**src/rtl/n2_icd_access_ctl.sv**
```systemverilog
// ---------------------------------------------------------------------------
// n2_icd_access_ctl
// Sequencing and arbitration controller for the icache data array.
// Three requesters share the array: fetch reads, CMU line fills and
// ASI/MBIST word accesses. One requester is granted per cycle with a
// combinational ack. Its controls are registered onto the bf-stage outputs
// for exactly one cycle. ASI read data returning on icd bus 0 is captured
// and presented with a one-cycle valid pulse.
//
// Ports
//   l2clk, arst                    clock, asynchronous active-high reset
//   fetch_req/index/word_en/quad_en, fetch_ack   fetch read request/grant
//   fill_req/index/way, fill_ack   line fill request/grant
//   asi_req/wr/index/way/word, asi_ack          ASI/MBIST request/grant
//   icd_rd_data                    array bus 0 instruction (c-stage)
//   tcu_array_wr_inhibit           blocks every write grant while high
//   asi_rd_data, asi_rd_vld        captured ASI read data and valid pulse
//   ic_rd_req_bf, ic_wr_req_bf, asi_mbist_access_bf,
//   index_bf, wrway_bf, word_en_bf, quad_en_bf  array bf-stage controls
// ---------------------------------------------------------------------------
module n2_icd_access_ctl #(
  parameter int STARVE_MAX = 4,
  parameter int RD_LAT     = 2
) (
  input  logic        l2clk,
  input  logic        arst,
  input  logic        fetch_req,
  input  logic [8:0]  fetch_index,
  input  logic [7:0]  fetch_word_en,
  input  logic [3:0]  fetch_quad_en,
  output logic        fetch_ack,
  input  logic        fill_req,
  input  logic [8:0]  fill_index,
  input  logic [2:0]  fill_way,
  output logic        fill_ack,
  input  logic        asi_req,
  input  logic        asi_wr,
  input  logic [8:0]  asi_index,
  input  logic [2:0]  asi_way,
  input  logic [2:0]  asi_word,
  output logic        asi_ack,
  input  logic [32:0] icd_rd_data,
  input  logic        tcu_array_wr_inhibit,
  output logic [32:0] asi_rd_data,
  output logic        asi_rd_vld,
  output logic        ic_rd_req_bf,
  output logic        ic_wr_req_bf,
  output logic        asi_mbist_access_bf,
  output logic [8:0]  index_bf,
  output logic [2:0]  wrway_bf,
  output logic [7:0]  word_en_bf,
  output logic [3:0]  quad_en_bf
);

  typedef enum logic [1:0] {IDLE, WR, WR_RCV} state_t;

  localparam logic [3:0] STARVE_LIM = 4'(STARVE_MAX);

  function automatic logic [7:0] word_onehot(input logic [2:0] sel);
    word_onehot = 8'b1 << sel;
  endfunction

  function automatic logic [3:0] quad_onehot(input logic [1:0] sel);
    quad_onehot = 4'b1 << sel;
  endfunction

  state_t      state, state_nxt;
  logic [3:0]  starve_cnt;
  logic        asi_out;
  logic [RD_LAT-1:0] rd_sr;
  logic [RD_LAT:0]   rd_chain;
  logic        asi_rd_bf;

  logic        rd_ok, asi_elig, fill_elig, fetch_elig, starved;
  logic        wr_gnt, any_gnt, way_gnt;
  logic [8:0]  index_nxt;
  logic [2:0]  way_nxt;
  logic [7:0]  word_en_nxt;
  logic [3:0]  quad_en_nxt;

  // Reads are held off while a write strobe is on the array, so the cycle
  // following every write strobe (recovery) never carries a read strobe.
  assign rd_ok      = (state != WR);
  assign asi_elig   = asi_req && !asi_out && (asi_wr ? !tcu_array_wr_inhibit : rd_ok);
  assign fill_elig  = fill_req && !tcu_array_wr_inhibit;
  assign fetch_elig = fetch_req && rd_ok;
  assign starved    = (starve_cnt >= STARVE_LIM);

  assign asi_ack   = asi_elig;
  assign fill_ack  = !asi_elig && fill_elig && (starved || !fetch_elig);
  assign fetch_ack = !asi_elig && fetch_elig && !(fill_elig && starved);

  assign wr_gnt  = fill_ack || (asi_ack && asi_wr);
  assign any_gnt = fill_ack || asi_ack || fetch_ack;
  assign way_gnt = fill_ack || asi_ack;

  always_comb begin
    index_nxt   = fetch_index;
    way_nxt     = fill_way;
    word_en_nxt = 8'h00;
    quad_en_nxt = 4'h0;
    if (asi_ack) begin
      index_nxt   = asi_index;
      way_nxt     = asi_way;
      word_en_nxt = word_onehot(asi_word);
      quad_en_nxt = quad_onehot(asi_word[2:1]);
    end else if (fill_ack) begin
      index_nxt   = fill_index;
      way_nxt     = fill_way;
      word_en_nxt = 8'hFF;
      quad_en_nxt = 4'hF;
    end else if (fetch_ack) begin
      index_nxt   = fetch_index;
      word_en_nxt = fetch_word_en;
      quad_en_nxt = fetch_quad_en;
    end
  end

  always_comb begin
    state_nxt = state;
    case (state)
      IDLE:    state_nxt = wr_gnt ? WR : IDLE;
      WR:      state_nxt = wr_gnt ? WR : WR_RCV;
      WR_RCV:  state_nxt = wr_gnt ? WR : IDLE;
      default: state_nxt = IDLE;
    endcase
  end

  // ---- bf stage: registered array controls ----
  always_ff @(posedge l2clk or posedge arst) begin
    if (arst) begin
      state               <= IDLE;
      starve_cnt          <= 4'd0;
      ic_rd_req_bf        <= 1'b0;
      ic_wr_req_bf        <= 1'b0;
      asi_mbist_access_bf <= 1'b0;
      index_bf            <= 9'd0;
      wrway_bf            <= 3'd0;
      word_en_bf          <= 8'h00;
      quad_en_bf          <= 4'h0;
    end else begin
      state               <= state_nxt;
      ic_rd_req_bf        <= fetch_ack || (asi_ack && !asi_wr);
      ic_wr_req_bf        <= wr_gnt;
      asi_mbist_access_bf <= asi_ack;
      word_en_bf          <= word_en_nxt;
      quad_en_bf          <= quad_en_nxt;
      if (any_gnt) index_bf <= index_nxt;
      if (way_gnt) wrway_bf <= way_nxt;
      if (fill_ack)
        starve_cnt <= 4'd0;
      else if (fill_req && fetch_ack && (starve_cnt < STARVE_LIM))
        starve_cnt <= starve_cnt + 4'd1;
    end
  end

  // ---- ASI read return: track the strobe down to the capture edge ----
  assign asi_rd_bf = asi_mbist_access_bf && ic_rd_req_bf;
  assign rd_chain  = {rd_sr, asi_rd_bf};
  assign asi_rd_vld = rd_sr[RD_LAT-1];

  always_ff @(posedge l2clk or posedge arst) begin
    if (arst) begin
      rd_sr       <= '0;
      asi_out     <= 1'b0;
      asi_rd_data <= 33'd0;
    end else begin
      rd_sr <= rd_chain[RD_LAT-1:0];
      if (rd_chain[RD_LAT-1]) asi_rd_data <= icd_rd_data;
      // A new ASI read cannot be granted while one is outstanding, so set
      // and clear never coincide.
      if (asi_ack && !asi_wr)
        asi_out <= 1'b1;
      else if (rd_chain[RD_LAT-1])
        asi_out <= 1'b0;
    end
  end

endmodule

```
**config.mk**
```make
export PLATFORM = asap7
export DESIGN_NAME = n2_icd_access_ctl
export DESIGN_NICKNAME = d
export VERILOG_FILES = /design/src/rtl/n2_icd_access_ctl.sv
export SDC_FILE = /design/constraint.sdc
export NUM_CORES = 1
export LEC_CHECK = 0
export BUFFER_PORTS_ARGS = -buffer_cell BUFx3_ASAP7_75t_R
export CORE_ASPECT_RATIO = 0.7
export CORE_UTILIZATION = 30
export CORNER = BC
export CTS_CLUSTER_SIZE = 25
export DETAILED_ROUTE_END_ITERATION = 8
export PLACE_DENSITY = 0.55
export SLEW_MARGIN = 20
export SYNTH_ARGS = -nofsm -noshare
export SYNTH_HDL_FRONTEND = slang
export SYNTH_SLANG_ARGS = --single-unit
```
**constraint.sdc**
```tcl
# times in ps, capacitances in fF
create_clock -name l2clk -period 180 [get_ports l2clk]
set_input_delay 9 -clock l2clk [delete_from_list [all_inputs] [get_ports l2clk]]
set_output_delay 9 -clock l2clk [all_outputs]
set_load 0.5 [all_outputs]
```
# After elaboration in Yosys (flattened, before gate mapping)
# Index checks and enable logic that the tools add are counted.
[classes]
n_addsub = 1
n_eq_ne = 3
n_mux = 17
shift = 2
reduce_logical = 29
magnitude_cmp = 2
[op_table]
columns = ["cell", "n"]
rows = [
  ["8-bit two-way mux", 3],
  ["4-bit two-way mux", 5],
  ["9-bit two-way mux", 2],
  ["1-bit logical AND", 14],
  ["1-bit by 3-bit left shift with 8-bit output, first input constant", 1],
  ["1-bit zero test", 6],
  ["1-bit logical OR", 5],
  ["4-bit by 1-bit adder with 4-bit output, second input constant", 1],
  ["4-bit by 3-bit >= comparator with 1-bit output, second input constant", 1],
  ["4-bit by 3-bit < comparator with 1-bit output, second input constant", 1],
  ["1-bit two-way mux", 4],
  ["2-bit case mux with 2 select lines", 1],
  ["2-bit nonzero test", 2],
  ["1-bit by 2-bit left shift with 4-bit output, first input constant", 1],
  ["3-bit two-way mux", 1],
  ["2-bit by 1-bit equality test with 1-bit output, second input constant", 1],
  ["2-bit equality test, second input constant", 1],
  ["2-bit zero test", 1],
  ["2-bit two-way mux", 1],
  ["2-bit by 1-bit != test with 1-bit output, second input constant", 1],
  ["2-bit OR reduction", 1],
]
[word_totals]
output_inout_bits = 64
word_cells = 66
in_bits = 88
reg_bits = 69

# Logic depth before layout (Yosys ltp)
[logic_depth]
ltp_word = 10
ltp_mapped = 7
mapped_depth_nobuf = 6

# Worst setup path before layout
# Ideal clock, no wire load.
[synth_path]
kind = "register to register"
from = "register asi_out"
to = "register index_bf[1]"
t_arrival_ps = 171.1
path_stages_with_launch = 7
n_path_buf = 1
path_slack_ps = -5.8
required_ps = 165.3
setup_time_ps = 14.7
period_less_slack_ps = 185.8
path_cell_list = "DFFASRHQNx1 -> AND2x2 -> NAND2x1 -> OA211x2 -> BUFx6f -> AO221x1 -> OA21x2"
[synth_via]
elab_chain_len = 8
word_cells_on_any_way = 12
classes_between = "2 x mux; 10 x reduce/logical"
[synth_lines]
columns = ["element", "line", "rtl"]
rows = [
  ["start: declaration", "69", "logic asi_out;"],
  ["start signal: assignment", "165", "asi_out <= 1'b0;"],
  ["start signal: assignment", "173", "asi_out <= 1'b1;"],
  ["start signal: assignment", "175", "asi_out <= 1'b0;"],
  ["1-bit zero test (*)", "84", "assign asi_elig = asi_req && !asi_out && (asi_wr ? !tcu_array_wr_inhibit : rd_ok);"],
  ["1-bit logical AND (*) (2 in series)", "84", ""],
  ["1-bit zero test", "90, 91", ""],
  ["1-bit logical AND (2 in series)", "90", "assign fill_ack = !asi_elig && fill_elig && (starved || !fetch_elig);"],
  ["9-bit two-way mux / 1-bit logical OR (equally long branches)", "107, 94", ""],
  ["9-bit two-way mux / 1-bit logical OR (equally long branches)", "102, 94", ""],
  ["end signal: assignment", "148", "if (any_gnt) index_bf <= index_nxt;"],
  ["end: declaration", "49", "output logic [8:0] index_bf,"],
]
# Every way passes the cells marked *; elsewhere a longest branch is shown, timed or not.
# A chain may end at the register's enable or synchronous reset.

# Worst setup path in the final report
[layout_path]
from = "register state[1]"
to = "output port fill_ack"
[layout_via]
elab_chain_len = 6
word_cells_on_any_way = 9
classes_between = "1 x eq/ne; 1 x mux; 7 x reduce/logical"
[layout_lines]
columns = ["element", "line", "rtl"]
rows = [
  ["start: declaration", "67", "state_t state, state_nxt;"],
  ["start signal: assignment", "142", "state <= state_nxt;"],
  ["2-bit by 1-bit != test with 1-bit output (*)", "83", "assign rd_ok = (state != WR);"],
  ["1-bit two-way mux", "84", ""],
  ["1-bit logical AND", "84", ""],
  ["1-bit zero test", "90", ""],
  ["1-bit logical AND", "90", ""],
  ["1-bit logical AND (*)", "90", ""],
  ["end: declaration", "35", "output logic fill_ack,"],
]
# Marked as above.

==> impl_metrics.ini <==
[floorplanning]
die_h_um = 12.7
coreArea_um2 = 160
dieArea_um2 = 219
start_util = 0.305
rows = 39
chipWidth_um = 17.3
io_pins = 152

[setup_path]
startpoint = state[1]
r2r_slack_ps = -19
worstPathArrival_ps = 192
critPathKind = reg2out
path_common_cell = BUFx6f
max_stage_delay_ps = 52
crit_required_ps = 171
worstReg2RegEnd = index_bf[7]
start_kind = flop
cpMaxStageDelayCell = DFFASRHQNx1
reg2reg_depth = 7
crit_end = fill_ack
crit_fanout = 4
cp-end-kind = primary output
regToRegStartpoint = state[1]
critical_path.cell_chain = BUFx3, AO211x2, OA211x2, BUFx6f, BUFx6f

[timing]
tightest_slew_ps = 72.3
max_freq_ghz = 4.97
fin_skew_ps = 3.46
rsz0062_at_grt = yes
layout_min_cycle_time_ps = 201
hold_violations = 0
slew_viol_final = 0
relSlewSlack = 0.774
setup_viol = 31
fin_ws_ps = -21.2
finalSetupTns_ps = -382
finalCritPeriodShare = 1.12

[grt]
grt_max_degree = 34
gr-total-overflow = 0
first_global_vias = 4501
grtUsageTotal = 0.0763
grt_pass1_wl_mm = 2.19

[placed_design]
placedInstanceArea_um2 = 68.4
gp_congestion = 0.529
io_buffers = 151
hpwlAfterDp_um = 965

[clock_tree]
htreeDepth = 3
cts_inserted_buffers = 9
cts-root-buf = BUFx4
clk_pin_slew_ps = 19
insertion_delay_ps = 47
clock_sinks = 69
cts_tree = built
clock_path_buffers = 2

[detailed_routing]
vias_per_cell = 5.58
drt-wirelength-per-cell_um = 1.64
ant_nets = 0
firstDrtPassIters = 3
wirelength_mm = 1.40
drc = 0
num_vias = 4739
drtIter0Drc = 54

[synthesis]
ys_ff_latch = 69
yosysSeqAreaShare = 0.534
netlist-cell-type-count = 33
yosys_warnings = 1
syn_inst = 335
synth_largest_area_cell = DFFASRHQNx1
ys_top_cells_by_count = 73 x INVx1, 69 x DFFASRHQNx1, 41 x AO21x1
syn_area_um2 = 49.0
async_reset_ff_frac = 1.00
synth_most_common_cell = INVx1
synth.top_cell.area_share = 0.534
syn_area_per_cell_um2 = 0.146
ys.flop_type = DFFASRHQNx1
synth.top_cells.by_area = DFFASRHQNx1 53%, AO21x1 7.3%, AND2x2 6.6%, INVx1 6.5%, AND3x1 3.9%

[finish]
nNetsFinal = 854
final_area_um2 = 85.1
diodes = 0
syn_to_final_growth_pct = 73.7
drive_above_1_share = 0.601

[hold_path]
min_path_cells = 4
hold_path.class = in2reg

[power]
p_per_area_nw_per_um2 = 17200
ir_worst_vdd_mv = 4.75
leakagePower_nw = 49.9

[outcome]
status = finished, violations left
violations = setup timing

[run]
cap_violations = 0
==> flip-flops by register name, summed over array words and instances, names as in the netlist <==
| name | count |
|---|---|
| asi_rd_data | 33 |
| state | 2 |
| ic_wr_req_bf | 1 |
| asi_out | 1 |
| quad_en_bf | 4 |
| wrway_bf | 3 |
| index_bf | 9 |
| asi_mbist_access_bf | 1 |
| ic_rd_req_bf | 1 |
| starve_cnt | 4 |
| word_en_bf | 8 |
| rd_sr | 2 |
==> where the power goes <==
group          switching, mW  internal, mW
combinational          0.188         0.299
clock                  0.220         0.267
sequential            0.0235         0.465
total                  0.431          1.03
==> worst min path at each step <==
stage | end | slack [ps] | start
2_1_floorplan | asi_out | 4 | asi_wr
5_1_grt | quad_en_bf[3] | 0.3 | fetch_quad_en[3]
3_3_place_gp | wrway_bf[2] | 18 | arst
6_report | index_bf[7] | 2 | fetch_index[7]
4_1_cts | word_en_bf[7] | -22 | asi_word[0]
3_5_place_dp | wrway_bf[2] | 19 | arst
==> critical path, delay by kind of cell (launching register included) <==
family	cells	cell delay, ps
flops	1	52
compound gates	2	47
buf+inv	3	45
==> what timing repair did <==
item,4_1_cts,5_1_grt
hold endpoints to repair,75,25
gates cloned,1,0
resized for setup,14,2
pin swaps,15,6
setup buffers,11,4
endpoints found under the setup margin,25,33
hold buffers,135,42
==> per-layer routing <==
layer,vias to the layer above,track usage,wire [µm]
M2,2472,0.176,562
M3,314,0.145,630
M7,-,0,0
M6,0,0,0
M5,0,0.0193,56
M1,1878,-,-
M4,75,0.0345,147
==> cells in the final DEF (no fill, tap or decap), types with 3 or more instances in the layout <==
master and n:
BUFx3 179, BUFx2 177, INVx1 72, DFFASRHQNx1 69
TIEHIx1 69, AO21x1 41, AND2x2 35, AND3x1 21
OA21x2 18, OR3x1 12, BUFx6f 11, AO221x1 9
BUFx4 9, NOR2x1 7, AO221x2 7, NAND2x2 4
AND2x4 3, BUFx12 3
==> area by class of cell <==
cell class	count	area, µm²
Multi-Input combinational cell	175	18.1
Tie cell	69	3.02
Fill cell	826	75.3
Clock inverter	3	0.277
Sequential cell	69	26.2
Clock buffer	13	1.79
Inverter	75	3.34
Tap cell	78	2.27
Timing Repair Buffer	367	30.2
==> logic make-up (layout without fill, tap and decap cells) <==
| family | Yosys count | in the layout | share of synthesized area |
|---|---|---|---|
| compound gates | 85 | 85 | 0.191 |
| flops | 69 | 69 | 0.534 |
| simple gates | 88 | 89 | 0.166 |
| buf+inv | 91 | 458 | 0.105 |
| other cells | 1 | 69 | 0.000893 |
| xor+xnor | 1 | 1 | 0.00327 |
==> through the flow <==
stage               worst slack [ps]  hold slack, ps  std cells  power (mW)  utilization
floorplan                      -4.68            4.11        403       0.724            -
global placement               -2.30            18.5        643       0.882        0.426
detailed placement             -4.84            18.7        643       0.883        0.426
CTS                            -20.0           -22.3        806        1.45        0.511
global route                   -26.9           0.277        849        1.51        0.531
finish                         -21.2            1.69        849        1.46        0.531
Power figures use the tool's default switching activity.
